This design was run with a modified .lib file in place of the original IHP SG13G2 PDK's. Gate delays, capacitances and power were changed (see the excerpt below), so these are not the results of the original IHP SG13G2. The PDK's .lef, .gds and wire RC files are unchanged.

<file path="config.mk">
export PLATFORM = ihp-sg13g2
export DESIGN_NAME = llc_trace_stats_flat
export DESIGN_NICKNAME = d
export VERILOG_FILES = /design/src/rtl/llc_trace_stats_if.sv /design/src/rtl/llc_trace_stats.sv /design/src/flat_wrapper.sv
export SDC_FILE = /design/constraint.sdc
export NUM_CORES = 1
export LEC_CHECK = 0
export BUFFER_PORTS_ARGS = -buffer_cell sg13g2_buf_4
export CORE_MARGIN = 25
export CORE_UTILIZATION = 45
export CTS_BUF_LIST = sg13g2_buf_4
export CTS_CLUSTER_SIZE = 7
export DETAILED_ROUTE_END_ITERATION = 8
export LIB_FILES = /design/modified/sg13g2_stdcell_typ_1p20V_25C.lib
export PLACE_DENSITY = 0.67
export SLEW_MARGIN = 20
export SYNTH_ARGS = -nofsm -noshare
export SYNTH_HDL_FRONTEND = slang
export SYNTH_SLANG_ARGS = --single-unit
</file>
<file path="constraint.sdc">
create_clock -name clk -period 2 [get_ports clk]
set_input_delay 0.1 -clock clk [delete_from_list [all_inputs] [get_ports clk]]
set_output_delay 0.1 -clock clk [all_outputs]
set_load 0.01 [all_outputs]
</file>
<file path="src/rtl/llc_trace_stats_if.sv">
// Event/statistics bus between the LLC outcome stream and the stats engine.
interface llc_trace_stats_if #(
   parameter int CMDSIZE = 4,
   parameter int CNT_W   = 32,
   parameter int RATIO_F = 8
);
   logic               evt_valid;
   logic               evt_ready;
   logic [CMDSIZE-1:0] evt_cmd;
   logic               evt_hit;
   logic               clear_req;
   logic               calc_req;
   logic [CNT_W-1:0]   reads;
   logic [CNT_W-1:0]   writes;
   logic [CNT_W-1:0]   others;
   logic [CNT_W-1:0]   hits;
   logic [CNT_W-1:0]   misses;
   logic [RATIO_F:0]   ratio;
   logic               ratio_valid;
   logic               div_zero;
   logic               busy;
   logic               sat_flag;

   // Event source / statistics consumer side.
   modport master (
      output evt_valid, evt_cmd, evt_hit, clear_req, calc_req,
      input  evt_ready, reads, writes, others, hits, misses,
             ratio, ratio_valid, div_zero, busy, sat_flag
   );

   // Statistics engine side.
   modport slave (
      input  evt_valid, evt_cmd, evt_hit, clear_req, calc_req,
      output evt_ready, reads, writes, others, hits, misses,
             ratio, ratio_valid, div_zero, busy, sat_flag
   );
endinterface

</file>
<file path="src/rtl/llc_trace_stats.sv">
// LLC outcome statistics: saturating read/write/other/hit/miss counters and a
// sequential restoring divider producing hit ratio as unsigned 1.RATIO_F.
module llc_trace_stats #(
   parameter int          CMDSIZE    = 4,
   parameter int          CNT_W      = 32,
   parameter int          RATIO_F    = 8,
   parameter logic [15:0] READ_MASK  = 16'h0005,
   parameter logic [15:0] WRITE_MASK = 16'h0002
) (
   input logic                clk,
   input logic                reset_n,
   llc_trace_stats_if.slave   bus
);
   localparam int DEN_W = CNT_W + 1;               // hits+misses without overflow
   localparam int REM_W = CNT_W + 2;               // remainder < den, shifted left once
   localparam int CW    = $clog2(RATIO_F + 2);
   localparam logic [CNT_W-1:0] ONE    = CNT_W'(1);
   localparam logic [CW-1:0]    LAST_B = CW'(RATIO_F);

   typedef enum logic [1:0] {S_IDLE, S_DIV, S_DONE} state_t;

   function automatic logic [CNT_W-1:0] sat_inc(input logic [CNT_W-1:0] v);
      return (&v) ? v : v + ONE;
   endfunction

   state_t             r_state;
   logic [CNT_W-1:0]   r_reads, r_writes, r_others, r_hits, r_misses;
   logic               r_sat;
   logic [DEN_W-1:0]   r_den;
   logic [REM_W-1:0]   r_rem;
   logic [RATIO_F:0]   r_quot;
   logic [CW-1:0]      r_cnt;
   logic [RATIO_F:0]   r_ratio;
   logic               r_ratio_valid;
   logic               r_div_zero;
   logic               r_busy;

   logic [31:0]        w_cmd_ext;
   logic               w_in_range;
   logic               w_accept;
   logic               w_is_rd, w_is_wr, w_is_oth, w_is_rw;
   logic               w_sat_ev;
   logic [DEN_W-1:0]   w_den;
   logic               w_ge;
   logic [REM_W-1:0]   w_diff;

   // Clear stalls the event stream so it always wins over a same-cycle event.
   assign bus.evt_ready = ~bus.clear_req;
   assign w_accept      = bus.evt_valid & ~bus.clear_req;

   // Commands beyond the 16-entry masks classify as "other".
   assign w_cmd_ext  = 32'(bus.evt_cmd);
   assign w_in_range = (w_cmd_ext < 32'd16);
   assign w_is_rd    = w_in_range & READ_MASK[w_cmd_ext[3:0]];
   assign w_is_wr    = w_in_range & ~w_is_rd & WRITE_MASK[w_cmd_ext[3:0]];
   assign w_is_oth   = ~w_is_rd & ~w_is_wr;
   assign w_is_rw    = w_is_rd | w_is_wr;

   // Any increment landing on an all-ones counter is a saturation event.
   assign w_sat_ev = (w_is_rd  & (&r_reads))  |
                     (w_is_wr  & (&r_writes)) |
                     (w_is_oth & (&r_others)) |
                     (w_is_rw  & ( bus.evt_hit & (&r_hits))) |
                     (w_is_rw  & (~bus.evt_hit & (&r_misses)));

   assign w_den  = {1'b0, r_hits} + {1'b0, r_misses};
   assign w_ge   = (r_rem >= REM_W'(r_den));
   assign w_diff = r_rem - REM_W'(r_den);

   // Event counters and sticky saturation flag.
   always_ff @(posedge clk or negedge reset_n) begin
      if (!reset_n) begin
         r_reads  <= '0;
         r_writes <= '0;
         r_others <= '0;
         r_hits   <= '0;
         r_misses <= '0;
         r_sat    <= 1'b0;
      end else if (bus.clear_req) begin
         r_reads  <= '0;
         r_writes <= '0;
         r_others <= '0;
         r_hits   <= '0;
         r_misses <= '0;
         r_sat    <= 1'b0;
      end else if (w_accept) begin
         if (w_is_rd)  r_reads  <= sat_inc(r_reads);
         if (w_is_wr)  r_writes <= sat_inc(r_writes);
         if (w_is_oth) r_others <= sat_inc(r_others);
         if (w_is_rw) begin
            if (bus.evt_hit) r_hits   <= sat_inc(r_hits);
            else             r_misses <= sat_inc(r_misses);
         end
         if (w_sat_ev) r_sat <= 1'b1;
      end
   end

   // Ratio FSM: snapshot on calc, one quotient bit per DIV cycle, publish in DONE.
   always_ff @(posedge clk or negedge reset_n) begin
      if (!reset_n) begin
         r_state       <= S_IDLE;
         r_den         <= '0;
         r_rem         <= '0;
         r_quot        <= '0;
         r_cnt         <= '0;
         r_ratio       <= '0;
         r_ratio_valid <= 1'b0;
         r_div_zero    <= 1'b0;
         r_busy        <= 1'b0;
      end else begin
         r_ratio_valid <= 1'b0;
         if (bus.clear_req) begin
            // Abort any calculation in flight; no ratio_valid follows.
            r_state    <= S_IDLE;
            r_busy     <= 1'b0;
            r_ratio    <= '0;
            r_div_zero <= 1'b0;
         end else begin
            case (r_state)
               S_IDLE: begin
                  if (bus.calc_req) begin
                     r_den  <= w_den;
                     r_rem  <= REM_W'(r_hits);
                     r_quot <= '0;
                     r_cnt  <= '0;
                     if (w_den == '0) begin
                        r_state    <= S_DONE;
                        r_div_zero <= 1'b1;
                     end else begin
                        r_state    <= S_DIV;
                        r_busy     <= 1'b1;
                        r_div_zero <= 1'b0;
                     end
                  end
               end
               S_DIV: begin
                  // num <= den, so the first step needs no pre-shift; the low
                  // dividend bits are all zero, so each step just shifts in 0.
                  r_quot <= {r_quot[RATIO_F-1:0], w_ge};
                  r_rem  <= w_ge ? REM_W'({w_diff, 1'b0}) : REM_W'({r_rem, 1'b0});
                  r_cnt  <= r_cnt + CW'(1);
                  if (r_cnt == LAST_B) begin
                     r_state <= S_DONE;
                     r_busy  <= 1'b0;
                  end
               end
               S_DONE: begin
                  r_ratio       <= r_quot;
                  r_ratio_valid <= 1'b1;
                  r_state       <= S_IDLE;
               end
               default: r_state <= S_IDLE;
            endcase
         end
      end
   end

   assign bus.reads       = r_reads;
   assign bus.writes      = r_writes;
   assign bus.others      = r_others;
   assign bus.hits        = r_hits;
   assign bus.misses      = r_misses;
   assign bus.sat_flag    = r_sat;
   assign bus.ratio       = r_ratio;
   assign bus.ratio_valid = r_ratio_valid;
   assign bus.div_zero    = r_div_zero;
   assign bus.busy        = r_busy;
endmodule

</file>
<file path="src/flat_wrapper.sv">
// flat-port wrapper written by rule: the top's interface ports become plain ports
module llc_trace_stats_flat 
#(
   parameter int          CMDSIZE    = 4,
   parameter int          CNT_W      = 32,
   parameter int          RATIO_F    = 8,
   parameter logic [15:0] READ_MASK  = 16'h0005,
   parameter logic [15:0] WRITE_MASK = 16'h0002
)
  (clk, reset_n, bus_evt_valid, bus_evt_cmd, bus_evt_hit, bus_clear_req, bus_calc_req, bus_evt_ready, bus_reads, bus_writes, bus_others, bus_hits, bus_misses, bus_ratio, bus_ratio_valid, bus_div_zero, bus_busy, bus_sat_flag);
  llc_trace_stats_if #(.CMDSIZE(CMDSIZE), .CNT_W(CNT_W), .RATIO_F(RATIO_F)) bus_i ();
  input logic clk;
  input logic reset_n;
  input wire logic [$bits(bus_i.evt_valid)-1:0] bus_evt_valid;
  input wire logic [$bits(bus_i.evt_cmd)-1:0] bus_evt_cmd;
  input wire logic [$bits(bus_i.evt_hit)-1:0] bus_evt_hit;
  input wire logic [$bits(bus_i.clear_req)-1:0] bus_clear_req;
  input wire logic [$bits(bus_i.calc_req)-1:0] bus_calc_req;
  output wire logic [$bits(bus_i.evt_ready)-1:0] bus_evt_ready;
  output wire logic [$bits(bus_i.reads)-1:0] bus_reads;
  output wire logic [$bits(bus_i.writes)-1:0] bus_writes;
  output wire logic [$bits(bus_i.others)-1:0] bus_others;
  output wire logic [$bits(bus_i.hits)-1:0] bus_hits;
  output wire logic [$bits(bus_i.misses)-1:0] bus_misses;
  output wire logic [$bits(bus_i.ratio)-1:0] bus_ratio;
  output wire logic [$bits(bus_i.ratio_valid)-1:0] bus_ratio_valid;
  output wire logic [$bits(bus_i.div_zero)-1:0] bus_div_zero;
  output wire logic [$bits(bus_i.busy)-1:0] bus_busy;
  output wire logic [$bits(bus_i.sat_flag)-1:0] bus_sat_flag;
  assign bus_i.evt_valid = bus_evt_valid;
  assign bus_i.evt_cmd = bus_evt_cmd;
  assign bus_i.evt_hit = bus_evt_hit;
  assign bus_i.clear_req = bus_clear_req;
  assign bus_i.calc_req = bus_calc_req;
  assign bus_evt_ready = bus_i.evt_ready;
  assign bus_reads = bus_i.reads;
  assign bus_writes = bus_i.writes;
  assign bus_others = bus_i.others;
  assign bus_hits = bus_i.hits;
  assign bus_misses = bus_i.misses;
  assign bus_ratio = bus_i.ratio;
  assign bus_ratio_valid = bus_i.ratio_valid;
  assign bus_div_zero = bus_i.div_zero;
  assign bus_busy = bus_i.busy;
  assign bus_sat_flag = bus_i.sat_flag;
  llc_trace_stats #(.CMDSIZE(CMDSIZE), .CNT_W(CNT_W), .RATIO_F(RATIO_F), .READ_MASK(READ_MASK), .WRITE_MASK(WRITE_MASK)) u_core (.clk(clk), .reset_n(reset_n), .bus(bus_i));
endmodule
</file>
<file path="ihp-sg13g2_excerpts/config.mk">
# From ihp-sg13g2/config.mk (excerpt)
# The design's config.mk overrides what is set with ?=.
export DONT_USE_CELLS += \
sg13g2_lgcp_1 \
sg13g2_sighold \
sg13g2_slgcp_1 \
sg13g2_dfrbp_2
export MIN_ROUTING_LAYER    ?= Metal2
export MAX_ROUTING_LAYER    ?= Metal5
</file>
<file path="ihp-sg13g2_excerpts/tech.lef">
# From ihp-sg13g2/lef/sg13g2_tech.lef (excerpt)
LAYER Metal1
  TYPE ROUTING ;
  DIRECTION HORIZONTAL ;
  PITCH 0.42 ;
  WIDTH 0.16 ;
END Metal1
LAYER Metal2
  TYPE ROUTING ;
  DIRECTION VERTICAL ;
  PITCH 0.48 ;
  WIDTH 0.20 ;
END Metal2
LAYER Metal3
  TYPE ROUTING ;
  DIRECTION HORIZONTAL ;
  PITCH 0.42 ;
  WIDTH 0.20 ;
END Metal3
LAYER Metal4
  TYPE ROUTING ;
  DIRECTION VERTICAL ;
  PITCH 0.48 ;
  WIDTH 0.20 ;
END Metal4
LAYER Metal5
  TYPE ROUTING ;
  DIRECTION HORIZONTAL ;
  PITCH 0.42 ;
  WIDTH 0.20 ;
END Metal5
# From ihp-sg13g2/lef/sg13g2_stdcell.lef (excerpt)
SITE CoreSite
  CLASS CORE ;
  SIZE 0.48 BY 3.78 ;
END CoreSite
</file>
<file path="ihp-sg13g2_excerpts/setRC.tcl">
# From ihp-sg13g2/setRC.tcl (excerpt)
# kohm/um and pF/um, for estimates until the routed wires are extracted.
set_layer_rc -layer Metal2 -resistance 2.53519E-03 -capacitance 1.69121E-04
set_layer_rc -layer Metal3 -resistance 1.54329E-03 -capacitance 1.82832E-04
set_layer_rc -layer Metal4 -resistance 6.31424E-04 -capacitance 1.66454E-04
set_layer_rc -layer Metal5 -resistance 6.84051E-04 -capacitance 8.57431E-05
set_wire_rc -signal -resistance 2.07259E-03 -capacitance 1.73072E-04
set_wire_rc -clock -resistance 2.48603E-03 -capacitance 1.44812E-04
</file>
<file path="ihp-sg13g2_excerpts/modified/cells.lib">
/* modified .lib (not the original values) */
/* An excerpt, not the whole library; the values are the modified ones that the flow read. Cells:
   for some kinds of gate, the type with the most total area after synthesis of the first run. It
   also covers part of the worst setup path after layout of the first run. Some of that path's arcs
   have their delay table, with only the index points near the path's slews and loads. Where several
   tables fit an arc's edges, the slowest sets its delay; tables that set no delay on this path are
   left out. Further tables are examples, with their first few index points only. Everything else is
   left out. */
/* /design/modified/sg13g2_stdcell_typ_1p20V_25C.lib (modified) */
library (sg13g2_stdcell_typ_1p20V_25C) {
  delay_model : table_lookup;
  capacitive_load_unit (1,pf);
  leakage_power_unit : "1pW";
  time_unit : "1ns";
  voltage_unit : "1V";
  input_threshold_pct_fall : 50;
  input_threshold_pct_rise : 50;
  nom_voltage : 1.2;
  output_threshold_pct_fall : 50;
  output_threshold_pct_rise : 50;
  slew_lower_threshold_pct_fall : 20;
  slew_lower_threshold_pct_rise : 20;
  slew_upper_threshold_pct_fall : 80;
  slew_upper_threshold_pct_rise : 80;
  power_lut_template (POWER_7x7ds1) {
    variable_1 : input_transition_time;
    variable_2 : total_output_net_capacitance;
  }
  lu_table_template (TIMING_DELAY_7x7ds1) {
    variable_1 : input_net_transition;
    variable_2 : total_output_net_capacitance;
  }
  power_lut_template (passive_POWER_7x1ds1) {
    variable_1 : input_transition_time;
  }
  cell (sg13g2_a21o_1) {
    area : 12.7008;
    pin (X) {
      direction : "output";
      function : "((A1*A2)+B1)";
      timing () {
        related_pin : "A2";
        timing_sense : positive_unate;
        timing_type : combinational;
        when : "!B1";
        cell_rise (TIMING_DELAY_7x7ds1) {
          index_1 ("0.0186, 0.0966, 0.174");
          index_2 ("0.001, 0.0234");
          values ( \
            "0.0567429, 0.104036", \
            "0.0790004, 0.126578", \
            "0.0952546, 0.143566" \
          );
        }
      }
    }
    pin (A1) {
      direction : "input";
      capacitance : 0.00274476;
      rise_capacitance : 0.00273708;
      fall_capacitance : 0.00275244;
    }
    pin (A2) {
      direction : "input";
      capacitance : 0.00283541;
      rise_capacitance : 0.0028799;
      fall_capacitance : 0.00279091;
    }
    pin (B1) {
      direction : "input";
      capacitance : 0.00265795;
      rise_capacitance : 0.00272292;
      fall_capacitance : 0.00259298;
    }
  }
  cell (sg13g2_a21oi_1) {
    area : 9.072;
    cell_leakage_power : 69.831;
    pin (Y) {
      direction : "output";
      function : "!((A1*A2)+B1)";
    }
    pin (A1) {
      direction : "input";
      capacitance : 0.00304406;
      rise_capacitance : 0.00301578;
      fall_capacitance : 0.00307234;
    }
    pin (A2) {
      direction : "input";
      capacitance : 0.00307998;
      rise_capacitance : 0.00312678;
      fall_capacitance : 0.00303319;
    }
    pin (B1) {
      direction : "input";
      capacitance : 0.00290707;
      rise_capacitance : 0.00297829;
      fall_capacitance : 0.00283587;
    }
  }
  cell (sg13g2_and3_1) {
    area : 12.7008;
    cell_leakage_power : 80.6641;
    pin (X) {
      direction : "output";
      function : "(A*B*C)";
      timing () {
        related_pin : "A";
        timing_sense : positive_unate;
        timing_type : combinational;
        cell_rise (TIMING_DELAY_7x7ds1) {
          index_1 ("0.0186, 0.0966");
          index_2 ("0.001, 0.0234, 0.039");
          values ( \
            "0.0620313, 0.114201, 0.144535", \
            "0.083973, 0.136494, 0.167028" \
          );
        }
      }
    }
    pin (A) {
      direction : "input";
      capacitance : 0.00273858;
      rise_capacitance : 0.00273089;
      fall_capacitance : 0.00274626;
    }
    pin (B) {
      direction : "input";
      capacitance : 0.00271556;
      rise_capacitance : 0.00276105;
      fall_capacitance : 0.00267007;
    }
    pin (C) {
      direction : "input";
      capacitance : 0.00272428;
      rise_capacitance : 0.00278274;
      fall_capacitance : 0.00266582;
    }
  }
  cell (sg13g2_buf_1) {
    area : 7.2576;
    cell_leakage_power : 61.7775;
    pin (X) {
      direction : "output";
      function : "A";
    }
    pin (A) {
      direction : "input";
      capacitance : 0.00183335;
      rise_capacitance : 0.00185711;
      fall_capacitance : 0.00180958;
    }
  }
  cell (sg13g2_buf_2) {
    area : 9.072;
    pin (X) {
      direction : "output";
      function : "A";
      timing () {
        related_pin : "A";
        timing_sense : positive_unate;
        timing_type : combinational;
        cell_fall (TIMING_DELAY_7x7ds1) {
          index_1 ("0.0186, 0.0966, 0.174");
          index_2 ("0.001, 0.0468");
          values ( \
            "0.0372391, 0.0747665", \
            "0.0593705, 0.0976909", \
            "0.073921, 0.113403" \
          );
        }
      }
    }
    pin (A) {
      direction : "input";
      capacitance : 0.0021216;
      rise_capacitance : 0.00215703;
      fall_capacitance : 0.00208617;
    }
  }
  cell (sg13g2_dfrbpq_1) {
    area : 48.9888;
    cell_leakage_power : 331.835;
    pin (Q) {
      direction : "output";
      function : "IQ";
    }
    pin (CLK) {
      direction : "input";
      capacitance : 0.00235423;
      rise_capacitance : 0.00252395;
      fall_capacitance : 0.00215622;
      internal_power () {
        rise_power (passive_POWER_7x1ds1) {
          index_1 ("0.0186, 0.0966, 0.174");
          values ( \
            "0.00784323, 0.00756895, 0.0075877" \
          );
        }
      }
    }
    pin (D) {
      direction : "input";
      capacitance : 0.00120668;
      rise_capacitance : 0.0011981;
      fall_capacitance : 0.00121526;
    }
    pin (RESET_B) {
      direction : "input";
      capacitance : 0.00432366;
      rise_capacitance : 0.0043321;
      fall_capacitance : 0.00431662;
    }
    ff (IQ,IQN) {
      clear : "RESET_B'";
      clocked_on : "CLK";
      next_state : "D";
    }
  }
  cell (sg13g2_dfrbpq_2) {
    area : 50.8032;
    pin (Q) {
      direction : "output";
      function : "IQ";
      timing () {
        related_pin : "CLK";
        timing_sense : non_unate;
        timing_type : rising_edge;
        cell_rise (TIMING_DELAY_7x7ds1) {
          index_1 ("0.0186, 0.0966");
          index_2 ("0.001, 0.0468");
          values ( \
            "0.11891, 0.169864", \
            "0.14557, 0.196517" \
          );
        }
      }
    }
    pin (CLK) {
      direction : "input";
      capacitance : 0.0023622;
      rise_capacitance : 0.00253221;
      fall_capacitance : 0.00216385;
    }
    pin (D) {
      direction : "input";
      capacitance : 0.00120979;
      rise_capacitance : 0.00120133;
      fall_capacitance : 0.00121825;
    }
    pin (RESET_B) {
      direction : "input";
      capacitance : 0.00436111;
      rise_capacitance : 0.00436992;
      fall_capacitance : 0.00435378;
    }
    ff (IQ,IQN) {
      clear : "RESET_B'";
      clocked_on : "CLK";
      next_state : "D";
    }
  }
  cell (sg13g2_inv_1) {
    area : 5.4432;
    cell_leakage_power : 29.6115;
    pin (Y) {
      direction : "output";
      function : "!(A)";
      timing () {
        related_pin : "A";
        timing_sense : negative_unate;
        timing_type : combinational;
        cell_rise (TIMING_DELAY_7x7ds1) {
          index_1 ("0.0186, 0.0966");
          index_2 ("0.001, 0.0234, 0.039");
          values ( \
            "0.0176856, 0.0730113, 0.110198", \
            "0.0342567, 0.109546, 0.148214" \
          );
        }
      }
    }
    pin (A) {
      direction : "input";
      capacitance : 0.00223661;
      rise_capacitance : 0.00227698;
      fall_capacitance : 0.00219625;
    }
  }
  cell (sg13g2_mux2_1) {
    area : 18.144;
    cell_leakage_power : 160.12;
    pin (X) {
      direction : "output";
      function : "(!S*A0)+(S*A1)";
      timing () {
        related_pin : "A0";
        timing_sense : positive_unate;
        timing_type : combinational;
        cell_rise (TIMING_DELAY_7x7ds1) {
          index_1 ("0.0186, 0.0966");
          index_2 ("0.001, 0.0234");
          values ( \
            "0.0536561, 0.101618", \
            "0.0777754, 0.125964" \
          );
        }
      }
    }
    pin (A0) {
      direction : "input";
      capacitance : 0.00319763;
      rise_capacitance : 0.00324646;
      fall_capacitance : 0.00314879;
    }
    pin (A1) {
      direction : "input";
      capacitance : 0.0033173;
      rise_capacitance : 0.00336594;
      fall_capacitance : 0.00326867;
    }
    pin (S) {
      direction : "input";
      capacitance : 0.00580786;
      rise_capacitance : 0.00586108;
      fall_capacitance : 0.00575463;
    }
  }
  cell (sg13g2_nand2_1) {
    area : 7.2576;
    cell_leakage_power : 62.5591;
    pin (Y) {
      direction : "output";
      function : "!(A*B)";
      timing () {
        related_pin : "A";
        timing_sense : negative_unate;
        timing_type : combinational;
        cell_rise (TIMING_DELAY_7x7ds1) {
          index_1 ("0.0186, 0.0966, 0.174");
          index_2 ("0.001, 0.0234");
          values ( \
            "0.0174929, 0.0668824", \
            "0.0336533, 0.099725", \
            "0.0417181, 0.125747" \
          );
        }
      }
    }
    pin (A) {
      direction : "input";
      capacitance : 0.00236646;
      rise_capacitance : 0.00240066;
      fall_capacitance : 0.00233226;
    }
    pin (B) {
      direction : "input";
      capacitance : 0.00244206;
      rise_capacitance : 0.00253874;
      fall_capacitance : 0.00234536;
    }
  }
  cell (sg13g2_nor2_1) {
    area : 7.2576;
    cell_leakage_power : 53.071;
    pin (Y) {
      direction : "output";
      function : "!(A+B)";
      internal_power () {
        related_pin : "B";
        rise_power (POWER_7x7ds1) {
          index_1 ("0.0186, 0.0966");
          index_2 ("0.001, 0.0234, 0.039");
          values ( \
            "0.0019538, 0.00231924, 0.00232143", \
            "0.00188083, 0.00209769, 0.00212875" \
          );
        }
      }
    }
    pin (A) {
      direction : "input";
      capacitance : 0.00282783;
      rise_capacitance : 0.00280133;
      fall_capacitance : 0.00285434;
    }
    pin (B) {
      direction : "input";
      capacitance : 0.00271473;
      rise_capacitance : 0.00278328;
      fall_capacitance : 0.00264617;
    }
  }
  cell (sg13g2_nor4_2) {
    area : 21.7728;
    pin (Y) {
      direction : "output";
      function : "!(A+B+C+D)";
      timing () {
        related_pin : "B";
        timing_sense : negative_unate;
        timing_type : combinational;
        cell_rise (TIMING_DELAY_7x7ds1) {
          index_1 ("0.0186, 0.0966, 0.174");
          index_2 ("0.001, 0.0468");
          values ( \
            "0.0957618, 0.343088", \
            "0.118595, 0.367117", \
            "0.133456, 0.386228" \
          );
        }
      }
    }
    pin (A) {
      direction : "input";
      capacitance : 0.00535576;
      rise_capacitance : 0.00529389;
      fall_capacitance : 0.00541762;
    }
    pin (B) {
      direction : "input";
      capacitance : 0.00531696;
      rise_capacitance : 0.00530082;
      fall_capacitance : 0.00533309;
    }
    pin (C) {
      direction : "input";
      capacitance : 0.00527502;
      rise_capacitance : 0.00530114;
      fall_capacitance : 0.00524889;
    }
    pin (D) {
      direction : "input";
      capacitance : 0.00514659;
      rise_capacitance : 0.00531837;
      fall_capacitance : 0.00497481;
    }
  }
  cell (sg13g2_o21ai_1) {
    area : 9.072;
    cell_leakage_power : 103.845;
    pin (Y) {
      direction : "output";
      function : "!((A1+A2)*B1)";
      timing () {
        related_pin : "A1";
        timing_sense : negative_unate;
        timing_type : combinational;
        cell_rise (TIMING_DELAY_7x7ds1) {
          index_1 ("0.0186, 0.0966, 0.174");
          index_2 ("0.001, 0.0234");
          values ( \
            "0.0614942, 0.205737", \
            "0.0877204, 0.235549", \
            "0.104773, 0.261064" \
          );
        }
      }
    }
    pin (A1) {
      direction : "input";
      capacitance : 0.00323669;
      rise_capacitance : 0.00332561;
      fall_capacitance : 0.00314776;
    }
    pin (A2) {
      direction : "input";
      capacitance : 0.00320698;
      rise_capacitance : 0.00338644;
      fall_capacitance : 0.00302751;
    }
    pin (B1) {
      direction : "input";
      capacitance : 0.00308124;
      rise_capacitance : 0.00316764;
      fall_capacitance : 0.00299485;
    }
  }
  cell (sg13g2_or4_1) {
    area : 14.5152;
    cell_leakage_power : 91.8407;
    pin (X) {
      direction : "output";
      function : "(A+B+C+D)";
      timing () {
        related_pin : "D";
        timing_sense : positive_unate;
        timing_type : combinational;
        cell_fall (TIMING_DELAY_7x7ds1) {
          index_1 ("0.0186, 0.0966");
          index_2 ("0.001, 0.0234, 0.039");
          values ( \
            "0.14916, 0.241085, 0.285495", \
            "0.176571, 0.268871, 0.312878" \
          );
        }
      }
    }
    pin (A) {
      direction : "input";
      capacitance : 0.00219967;
      rise_capacitance : 0.00221087;
      fall_capacitance : 0.00218848;
    }
    pin (B) {
      direction : "input";
      capacitance : 0.00212258;
      rise_capacitance : 0.00215241;
      fall_capacitance : 0.00209275;
    }
    pin (C) {
      direction : "input";
      capacitance : 0.00209473;
      rise_capacitance : 0.00213806;
      fall_capacitance : 0.00205141;
    }
    pin (D) {
      direction : "input";
      capacitance : 0.00202495;
      rise_capacitance : 0.00211358;
      fall_capacitance : 0.00193631;
    }
  }
  cell (sg13g2_xnor2_1) {
    area : 14.5152;
    cell_leakage_power : 142.18;
    pin (Y) {
      direction : "output";
      function : "!(A^B)";
      timing () {
        related_pin : "A";
        timing_sense : non_unate;
        timing_type : combinational;
        cell_fall (TIMING_DELAY_7x7ds1) {
          index_1 ("0.0186, 0.0966, 0.174");
          index_2 ("0.001, 0.0234");
          values ( \
            "0.0373023, 0.110653", \
            "0.0594105, 0.13901", \
            "0.0738752, 0.163553" \
          );
        }
      }
      internal_power () {
        related_pin : "B";
        rise_power (POWER_7x7ds1) {
          index_1 ("0.0186, 0.0966, 0.174");
          index_2 ("0.001, 0.0234, 0.039");
          values ( \
            "0.00509098, 0.00506982, 0.00495432", \
            "0.00487518, 0.00497608, 0.00495156", \
            "0.00487875, 0.004985, 0.0049498" \
          );
        }
      }
    }
    pin (A) {
      direction : "input";
      capacitance : 0.00483474;
      rise_capacitance : 0.00486328;
      fall_capacitance : 0.0048062;
    }
    pin (B) {
      direction : "input";
      capacitance : 0.00437595;
      rise_capacitance : 0.00439426;
      fall_capacitance : 0.00435763;
    }
  }
}
</file>
The following results are with the modified .lib, not the original.
The excerpt's cells in the synthesized netlist of the first run
Cells by type: dfrbpq_1 (number 255, total area 12492.1 µm²); xnor2_1 (number 127, total area 1843.4 µm²); nor2_1 (number 251, total area 1821.7 µm²); buf_1 (number 249, total area 1807.1 µm²); nand2_1 (number 187, total area 1357.2 µm²); o21ai_1 (number 121, total area 1097.7 µm²); a21oi_1 (number 89, total area 807.4 µm²); inv_1 (number 90, total area 489.9 µm²); and3_1 (number 28, total area 355.6 µm²); a21o_1 (number 26, total area 330.2 µm²); or4_1 (number 15, total area 217.7 µm²); mux2_1 (number 11, total area 199.6 µm²); buf_2 (number 20, total area 181.4 µm²); nor4_2 (number 1, total area 21.8 µm²); types not in the excerpt (22) (number 638, total area 7113.7 µm²); total (number 2108, total area 30136.6 µm²).

Worst setup path after layout of the first run, arc by arc
Extracted parasitics: loads include the wires, and delays are computed at the effective capacitance, not at the whole load.

Path kind: reg2reg. Launch clock arrival: 0.2253 ns.

Arc by arc: dfrbpq_2 (timing arc CLK->Q, edges rise->rise, wire delay to the input 0.0000 ns, input slew 0.0265 ns, output load 0.0133 pF, arc delay 0.1353 ns); a21o_1 (timing arc A2->X, edges rise->rise, wire delay to the input 0.0001 ns, input slew 0.0288 ns, output load 0.0077 pF, arc delay 0.0737 ns); a221oi_1 (timing arc B1->Y, edges rise->fall, wire delay to the input 0.0001 ns, input slew 0.0300 ns, output load 0.0049 pF, arc delay 0.0449 ns); buf_2 (timing arc A->X, edges fall->fall, wire delay to the input 0.0000 ns, input slew 0.0549 ns, output load 0.0151 pF, arc delay 0.0591 ns); o21ai_1 (timing arc A1->Y, edges fall->rise, wire delay to the input 0.0002 ns, input slew 0.0220 ns, output load 0.0110 pF, arc delay 0.1269 ns); nand4_1 (timing arc A->Y, edges rise->fall, wire delay to the input 0.0001 ns, input slew 0.1297 ns, output load 0.0048 pF, arc delay 0.0955 ns); buf_2 (timing arc A->X, edges fall->fall, wire delay to the input 0.0001 ns, input slew 0.0795 ns, output load 0.0160 pF, arc delay 0.0668 ns); nand2_1 (timing arc A->Y, edges fall->rise, wire delay to the input 0.0005 ns, input slew 0.0231 ns, output load 0.0089 pF, arc delay 0.0362 ns); xnor2_1 (timing arc A->Y, edges rise->fall, wire delay to the input 0.0001 ns, input slew 0.0407 ns, output load 0.0155 pF, arc delay 0.0920 ns); nor4_2 (timing arc B->Y, edges fall->rise, wire delay to the input 0.0001 ns, input slew 0.0825 ns, output load 0.0048 pF, arc delay 0.1350 ns); nand4_1 (timing arc C->Y, edges rise->fall, wire delay to the input 0.0000 ns, input slew 0.0989 ns, output load 0.0041 pF, arc delay 0.1005 ns); buf_1 (timing arc A->X, edges fall->fall, wire delay to the input 0.0000 ns, input slew 0.0693 ns, output load 0.0160 pF, arc delay 0.0679 ns); or4_1 (timing arc A->X, edges fall->fall, wire delay to the input 0.0005 ns, input slew 0.0358 ns, output load 0.0074 pF, arc delay 0.2297 ns); a21oi_2 (timing arc B1->Y, edges fall->rise, wire delay to the input 0.0001 ns, input slew 0.0577 ns, output load 0.0047 pF, arc delay 0.0432 ns); nand4_1 (timing arc A->Y, edges rise->fall, wire delay to the input 0.0000 ns, input slew 0.0343 ns, output load 0.0066 pF, arc delay 0.0828 ns); or3_1 (timing arc B->X, edges fall->fall, wire delay to the input 0.0001 ns, input slew 0.0832 ns, output load 0.0054 pF, arc delay 0.1764 ns); or4_1 (timing arc D->X, edges fall->fall, wire delay to the input 0.0000 ns, input slew 0.0429 ns, output load 0.0088 pF, arc delay 0.1898 ns); buf_8 (timing arc A->X, edges fall->fall, wire delay to the input 0.0001 ns, input slew 0.0628 ns, output load 0.0374 pF, arc delay 0.0586 ns); a21o_1 (timing arc A2->X, edges fall->fall, wire delay to the input 0.0020 ns, input slew 0.0185 ns, output load 0.0051 pF, arc delay 0.0753 ns).

Arrival: 2.1190 ns. Data required time: 2.1399 ns. Path slack: 0.0209 ns.

The following results are with the modified .lib, not the original.
==> results of run 1 <==
[sequential cells by signal (all words and copies together) (netlist names)]
register	cells
u_core.r_quot	9
u_core.r_rem	34
u_core.r_cnt	4
u_core.bus.sat_flag	1
u_core.bus.others	32
u_core.r_den	33
u_core.bus.writes	32
u_core.bus.ratio	9
u_core.bus.misses	32
u_core.r_state	2
u_core.bus.busy	1
u_core.bus.div_zero	1
u_core.bus.hits	32
u_core.bus.reads	32
u_core.bus.ratio_valid	1
[final timing paths]
check	start	end	slack, ps	depth (start not counted)
worst max-delay path	u_core.bus.hits[0]	u_core.r_state[0]	20	18
worst min-delay path	bus_evt_cmd[0]	u_core.bus.sat_flag	90	4
worst min register to register	u_core.bus.ratio[4]	u_core.bus.ratio[4]	200	2
max in group asynchronous	reset_n	u_core.r_rem[8]	1150	7
worst max register to register	u_core.bus.hits[0]	u_core.r_state[0]	20	18
min in group asynchronous	reset_n	u_core.bus.writes[8]	230	2
[Yosys cell counts]
cell type  count  share of area (%)
nor4_1        24               0.87
a22oi_1       15               0.54
o21ai_1      121                3.6
buf_4         10               0.48
or4_1         15               0.72
or2_1         17               0.51
a21o_1        26                1.1
nand3_1      113                3.4
nand2_1      187                4.5
and2_1        34                1.0
xnor2_1      127                6.1
nand2b_1      49                1.5
buf_2         20               0.60
nor2_1       251                6.0
xor2_1       115                5.5
dfrbpq_1     255                 41
nand3b_1      12               0.51
a21oi_1       89                2.7
nor2b_1       47                1.4
nor4_2         1              0.072
nand4_1       64                2.3
inv_1         90                1.6
a221oi_1      35                1.7
mux2_1        11               0.66
and3_1        28                1.2
nor2b_2        3               0.13
and3_2         1              0.042
buf_1        249                6.0
buf_16         1               0.15
buf_8          4               0.31
or3_1         13               0.55
a21oi_2        1              0.048
and4_1         8               0.39
nor3_2         2               0.11
nor3_1        69                2.1
nand2b_2       1              0.048
[what timing repair did]
action | in CTS | in global routing
endpoints found under the setup margin | 4 | 37
pin swaps | 2 | 33
hold endpoints to repair | 4 | 0
setup buffers | 2 | 17
hold buffers | 3 | 0
resized for setup | 0 | 23
[power by group through the flow]
stage	Clock [uW]	Sequential [uW]	Combinational, uW
finish	2390	4970	822
detailed placement	0	5000	774
CTS	2400	4960	782
floorplan	0	4990	501
global route	2630	4970	908
global placement	0	5000	757
[cell type report]
class,instances,area [sq um]
Multi-Input combinational cell,1479,14940
Clock buffer,65,943.5
Sequential cell,255,12500
Inverter,90,489.9
Timing Repair Buffer,475,4913
Clock inverter,37,228.6
Fill cell,3883,32370
[cell families (layout without fill, tap and decap cells)]
kind of cell           Yosys count  count (layout)  synth area share [%]
buffers and inverters          374             667                 9.169
AO/OA/AOI/OAI                  287             287                 9.691
multiplexers                    11              11                0.6623
XOR/XNOR                       242             242                 11.66
AND/OR/NAND/NOR                939             939                 27.37
flip-flops                     255             255                 41.45
[stage by stage]
stage                     area, sq um  setup TNS [ps]
after detailed placement        32510          -14.89
after floorplan                 30140               0
after global placement          32510               0
after global routing            34010          -489.6
after CTS                       33750               0
final                           34010               0
[critical path, delay by kind of cell, from the launching register on]
family                    cells  cell delay (ps)
and+or+nand+nor               8             1050
AOI/OAI and AO/OA             5              360
buffers and inverters         4              260
DFF                           1              140
xor gates and xnor gates      1               90
[routing by layer]
metal	part of all wire (%)	global-route usage [%]
Metal3	45	14.92
Metal5	0.022	0
Metal2	51	22.78
Metal4	4.3	0.3781
==> run metrics, run 1 <==
Arr. time, crit path 2120 ps; vias per cell 6.235; clock network power share 29.2%; Synth cell types 36; internal power 6385 uW; die width 308.8 um; WL Metal2 34,830 um; CTS Buf Count 59; Req. time, crit path 2140 ps; drt first pass iters 5; Metal3 wire length 30,560 um; Final Core Density 51.24%; clock root cell buf_4; slew margin rel. 83.57%; initial antenna violation count 0; crit-path max cell delay 230 ps; first-pass GRT wire length 104,700 um; critical path type reg -> reg; largest net degree at the start of global routing 9; Hold Violations, Final 0; final clock skew 19.69 ps; number of I/O port buffers 183; DP Cell Count 2,277; Non-Filler Instances 2,401; final-report setup violation count 0; status completed; area grow syn2layout 12.86%; fmax 0.5053 GHz; share of cells above drive strength 1 12.70%; Worst-Margin Slew 411.9 ps; CP Max Fanout 4; Starting DRT DRC Count 841; Total Power Consumption 8177 uW; gr usage total 9.317%; pre-CTS setup slack -14.89 ps; Ports 184; number of global-route vias before repair 15,050; total number of vias 14,970; worst-path cell chain a21o_1 > a221oi_1 > buf_2 > o21ai_1 > nand4_1 > buf_2 > nand2_1 > xnor2_1 > nor4_2 > nand4_1 > buf_1 > or4_1 > a21oi_2 > nand4_1 > or3_1 > or4_1 > buf_8 > a21o_1; Final period util 98.95%; Tap Cells 0; register share of total power 60.7%; syn nets 2,118; logic gate share of total power 10.1%; Slew Limit Fails 0; crit start category register; Crit-path slowest cell or4_1; min Tclk post-route 1979 ps; grt total ovfl 0; diode count 0; Crit path top cell by count nand4_1; post-synthesis sequential area ratio 41.45%; # H-tree levels 3; CTS Sinks 255; drc violations 0; power per cell area 240.4 mW/mm^2; Hold Path Class in -> reg; Final ANT Viol Nets 0; Avg WL per Cell 28.46 um; Mapped Area 0.03014 sq mm; cell count after synthesis 2,108; die height 308.8 um; clock buffer depth 3; final setup margin 20.93 ps; switching share of power 21.91%; Hold WS 94.52 ps; worst-skew pair later-pin latency 240 ps; DRT Wirelength 68,330 um; area of the core 0.06638 sq mm; NetSw 1791 uW; site row count 68; Leak Pwr 1.098 uW; commonest non-fill, non-tap cell in the layout buf_1; number of synthesized register bits 255; max-cap violation count 0; RSZ-0062 raised after global routing true; die area 0.09535 sq mm; worst vdd ir 9.275 mV; placer congestion estimate 0.5733; hpwl dp 54,910 um; crit end category register; Syn Area/Cell 14.30 sq um; most frequent cells in the layout buf_1, dfrbpq_1, nor2_1; Initial Utilization 45.40%; DR WL Metal4 2924 um; fin nets 2,370; max-fanout violation count 0; clock-pin slew on the worst setup and hold paths 30 ps; Yosys warnings 1; CTS tree built
Power figures use the tool's default switching activity.
==> run 2: changes to the inputs <==
- CORE_ASPECT_RATIO: default -> 0.8
- PLACE_DENSITY: 0.67 -> default
- clock period: 2 -> 2.4 ns (I/O delays scaled with it)
The following results are with the modified .lib, not the original.
==> run metrics, run 2 (synthesized netlist as in run 1, its figures left out) <==
CTS Sinks 255; number of I/O port buffers 183; Metal3 wire length 32,660 um; Crit path top cell by count or4_1; most frequent cells in the layout dfrbpq_1, nor2_1, buf_4; Initial Utilization 46.06%; clock-pin slew on the worst setup and hold paths 20 ps; Ports 184; DP Cell Count 2,182; Starting DRT DRC Count 745; largest reg by FF count u_core.r_rem; WL Metal2 33,530 um; Final ANT Viol Nets 0; die area 0.09551 sq mm; GR peak layer Metal2; final instance area 0.03304 sq mm; Metal3 usage 15.82%; hpwl dp 54,410 um; placer congestion estimate 0.5570; clock buffer depth 3; gr usage total 9.082%; critical path type reg -> reg; DRT Wirelength 68,060 um; power per cell area 204.2 mW/mm^2; crit start category register; slew margin rel. 86.94%; crit end category register; number of global-route vias before repair 14,740; Hold Violations, Final 0; CP Max Fanout 8; die height 281.5 um; CTS tree built; Worst-Margin Slew 327.4 ps; site row count 60; max-cap violation count 0; vias per cell 6.294; clock root cell buf_4; min Tclk post-route 2236 ps; final clock skew 20.13 ps; drc violations 0; DR WL Metal4 1845 um; worst vdd ir 4.743 mV; crit-path max cell delay 270 ps; RSZ-0062 raised after global routing false; Leak Pwr 1.091 uW; Tap Cells 0; fmax 0.4473 GHz; worst-skew pair later-pin latency 230 ps; first-pass GRT wire length 103,800 um; diode count 0; largest net degree at the start of global routing 9; Crit-path slowest cell or4_1; initial antenna violation count 0; CTS Buf Count 60; Hold WS 30.61 ps; status completed; drt first pass iters 4; commonest non-fill, non-tap cell in the layout dfrbpq_1; die width 339.3 um; fin nets 2,263; share of cells above drive strength 1 11.91%; Avg WL per Cell 29.68 um; area grow syn2layout 9.645%; Metal4 Use GR 0.2238%; # H-tree levels 3; Arr. time, crit path 2360 ps; final setup TNS 0 ps; max-fanout violation count 0; total number of vias 14,430; max reg flops 34; fillers 3,837; worst-path cell chain nand2b_2 > a221oi_1 > nor4_1 > or4_1 > a21o_1 > and3_2 > or4_1 > a221oi_1 > or4_1 > a221oi_1 > or3_1 > buf_2 > buf_1 > a21oi_2 > or4_1 > nand4_1; Largest regs u_core.r_rem (34), u_core.r_den (33); Hold Path Class in -> reg; area of the core 0.06543 sq mm; placed cell area 0.03180 sq mm; final-report setup violation count 0; Non-Filler Instances 2,293; grt total ovfl 0; Slew Limit Fails 0; Metal2 usage 20.73%; Req. time, crit path 2530 ps; Final period util 93.15%
run 2: critical path: cells and delay by family, from the launching register on:
family                 cells  cell delay (ps)
AND/OR/NAND/NOR            9             1300
AO/OA/AOI/OAI              5              530
buffers and inverters      2              170
flip-flops                 1              160
run 2: path summary, 6_finish.rpt:
check / cells past startpoint / end / start / slack, ps
max in group asynchronous: 6 / u_core.bus.hits[19] / reset_n / 1720
min in group asynchronous: 1 / u_core.bus.others[21] / reset_n / 40
hold reg to reg: 2 / u_core.bus.ratio[1] / u_core.bus.ratio[1] / 200
hold / removal: 3 / u_core.bus.sat_flag / bus_evt_valid / 30
setup / recovery: 16 / u_core.r_rem[4] / u_core.r_rem[4] / 160
setup reg to reg: 16 / u_core.r_rem[4] / u_core.r_rem[4] / 160
run 2: final cells by class:
cell class	count	area [sq um]	share of cell area (%)
repair buffers	367	4003	12.11
flip-flops and latches	255	12490	37.80
clock buffers	65	943.5	2.855
multi-input cells	1479	14880	45.04
inverters	90	489.9	1.483
clock inverters	37	234.1	0.7083
run 2: metrics by stage:
step / worst slack, ps / total power, uW / utilization, %
2_1_floorplan: 503.2 / 4577 / -
3_3_place_gp: 153.6 / 4749 / 48.60
3_5_place_dp: 86.93 / 4759 / 48.60
4_1_cts: 74.76 / 6746 / 50.40
5_1_grt: 58.30 / 7006 / 50.50
6_report: 164.5 / 6747 / 50.50
run 2: metal layers:
metal / part of all wire, % / vias up
Metal1: - / 7451
Metal2: 49 / 6637
Metal3: 48 / 333
Metal4: 2.7 / 10
Metal5: 0.035 / -
run 2: what timing repair did:
action / CTS / global route
endpoints found under the setup margin: 0 / 4
setup buffers: 0 / 9
hold buffers: 0 / 0
gates resized for setup: 0 / 0
hold endpoints to repair: 0 / 0
run 2: where the power goes:
part | switching, uW | internal (uW)
Combinational | 415 | 184
Clock | 1040 | 961
Sequential | 24.0 | 4120
Total | 1480 | 5260
==> run 3: changes to the inputs <==
- BUFFER_PORTS_ARGS: -buffer_cell sg13g2_buf_4 -> -buffer_cell sg13g2_buf_1
- GPL_TIMING_DRIVEN: default -> 0
The following results are with the modified .lib, not the original.
==> run metrics, run 3 (synthesized netlist as in run 1, its figures left out) <==
crit-path max cell delay 280 ps; max-fanout violation count 0; CTS Buf Count 60; worst reg2reg path startpoint u_core.bus.hits[0]; Worst Setup SP u_core.bus.hits[0]; largest reg by FF count u_core.r_rem; Ports 184; hpwl dp 62,440 um; initial antenna violation count 0; drc violations 0; Hold Violations, Final 0; vias per cell 6.232; most frequent cells in the layout buf_1, dfrbpq_1, nor2_1; fin nets 2,502; Crit path top cell by count buf_2; Total Power Consumption 6821 uW; largest net degree at the start of global routing 9; total number of vias 15,720; Arr. time, crit path 2450 ps; number of I/O port buffers 180; Starting DRT DRC Count 1,130; worst-skew pair later-pin latency 230 ps; worst r2r path cells 22; # hold bufs at CTS 0; Final period util 96.53%; drt first pass iters 5; grt total ovfl 0; # H-tree levels 3; gr usage total 10.24%; number of global-route vias before repair 15,580; die height 281.5 um; R2R setup slack 80 ps; die area 0.09551 sq mm; max reg flops 34; max-cap violation count 0; CP Capture Point u_core.r_state[1]; power per cell area 202.7 mW/mm^2; Hold Crit Start bus_calc_req; diode count 0; commonest non-fill, non-tap cell in the layout buf_1; clock-pin slew on the worst setup and hold paths 30 ps; die width 339.3 um; final-report setup violation count 0; Tap Cells 0; Leak Pwr 1.060 uW; final clock skew 11.57 ps; clock root cell buf_4; RSZ-0062 raised after global routing true; min Tclk post-route 2317 ps; CP top delay family simple AND/OR/NAND/NOR gates; crit end category register; fmax 0.4317 GHz; worst vdd ir 15.29 mV; area of the core 0.06543 sq mm; Hold WS 37.98 ps; worst-path cell chain buf_4 > buf_4 > a21o_1 > a221oi_1 > buf_2 > o21ai_1 > buf_2 > nand4_1 > buf_2 > a221oi_1 > buf_2 > or3_1 > buf_2 > nand2_1 > xnor2_1 > or4_1 > a21oi_1 > nand4_1 > or3_1 > or4_1 > buf_8 > o21ai_1; CTS tree built; CTS Sinks 255; slew margin rel. 84.89%; Worst-Margin Slew 378.9 ps; Hold Path Class in -> reg; number of cells on the critical path 22; Slew Limit Fails 0; placer congestion estimate 0.5561; crit start category register; Final ANT Viol Nets 0; first-pass GRT wire length 114,800 um; Avg WL per Cell 30.65 um; critical path type reg -> reg; site row count 60; Crit-path slowest cell or4_1; RR Endpoint u_core.r_state[1]; Largest regs u_core.r_rem (34), u_core.r_den (33); share of cells above drive strength 1 5.034%; CP bufs+invs 8; CP Max Fanout 8; area grow syn2layout 11.66%; Initial Utilization 46.06%; DRT Wirelength 77,340 um; clock buffer depth 3; status completed; Req. time, crit path 2530 ps
[run 3: cell types whose count changed in the layout (fill, tap and decap cells not counted), moves of 2 or more]
| cell | delta |
|---|---|
| buf_8 | +5 |
| inv_4 | -3 |
| inv_1 | -2 |
| buf_1 | +382 |
| buf_2 | +22 |
| inv_2 | -4 |
| buf_4 | -171 |
[run 3: worst min path at each step]
stage | end | slack [ps] | cells past startpoint
floorplan | u_core.bus.ratio[8] | 180 | 2
global route | u_core.r_state[1] | 20 | 3
finish | u_core.r_state[1] | 40 | 3
detailed placement | u_core.bus.ratio[0] | 200 | 2
global placement | u_core.bus.ratio[6] | 190 | 2
CTS | u_core.r_state[1] | 20 | 3
[run 3: area by class of cell]
class	instances	area [sq um]
inverters	90	489.9
fillers	3895	31780
repair buffers	322	2366
clock inverters	28	161.5
plain buffers	284	2290
multi-input cells	1479	14910
clock buffers	65	943.5
flip-flops and latches	255	12490
[run 3: timing repair]
| item | in CTS | in global routing |
|---|---|---|
| pin swaps | 5 | 13 |
| setup endpoints to repair | 4 | 22 |
| setup buffers | 2 | 10 |
| cloned | 0 | 0 |
| gates resized for setup | 2 | 13 |
[run 3: power by group]
group	switching, uW	internal, uW
combinational	486	230
clock	1040	940
sequential	8.52	4120
[run 3: stage by stage]
stage | setup TNS [ps] | area (sq um) | utilization (%) | std cells | setup slack [ps]
floorplan | 0 | 30140 | - | 2108 | 503.2
global route | -69.63 | 33650 | 51.43 | 2523 | -37.52
global placement | -284460 | 31440 | 48.06 | 2288 | -1274
detailed placement | -666.7 | 32390 | 49.50 | 2418 | -182.9
CTS | 0 | 33510 | 51.22 | 2513 | 34.59
finish | 0 | 33650 | 51.43 | 2523 | 83.35
[run 3: metal layers]
metal / up-vias / wire length, um / track usage, %
Metal5: - / 400 / 0.1665
Metal3: 526 / 36210 / 17.43
Metal4: 12 / 3658 / 0.4257
Metal2: 7264 / 37070 / 23.49
Metal1: 7921 / - / -
[run 3: worst reg2reg max path, stage delays in order (launching register included)]
cell      delay [ps]
dfrbpq_1         130
buf_4             60
buf_4             70
a21o_1            80
a221oi_1          50
buf_2             60
o21ai_1          100
buf_2             70
nand4_1           60
buf_2             60
a221oi_1          90
buf_2             80
or3_1             90
buf_2             50
nand2_1           40
xnor2_1           90
or4_1            240
a21oi_1           50
nand4_1          140
or3_1            190
or4_1            280
buf_8             70
o21ai_1           80
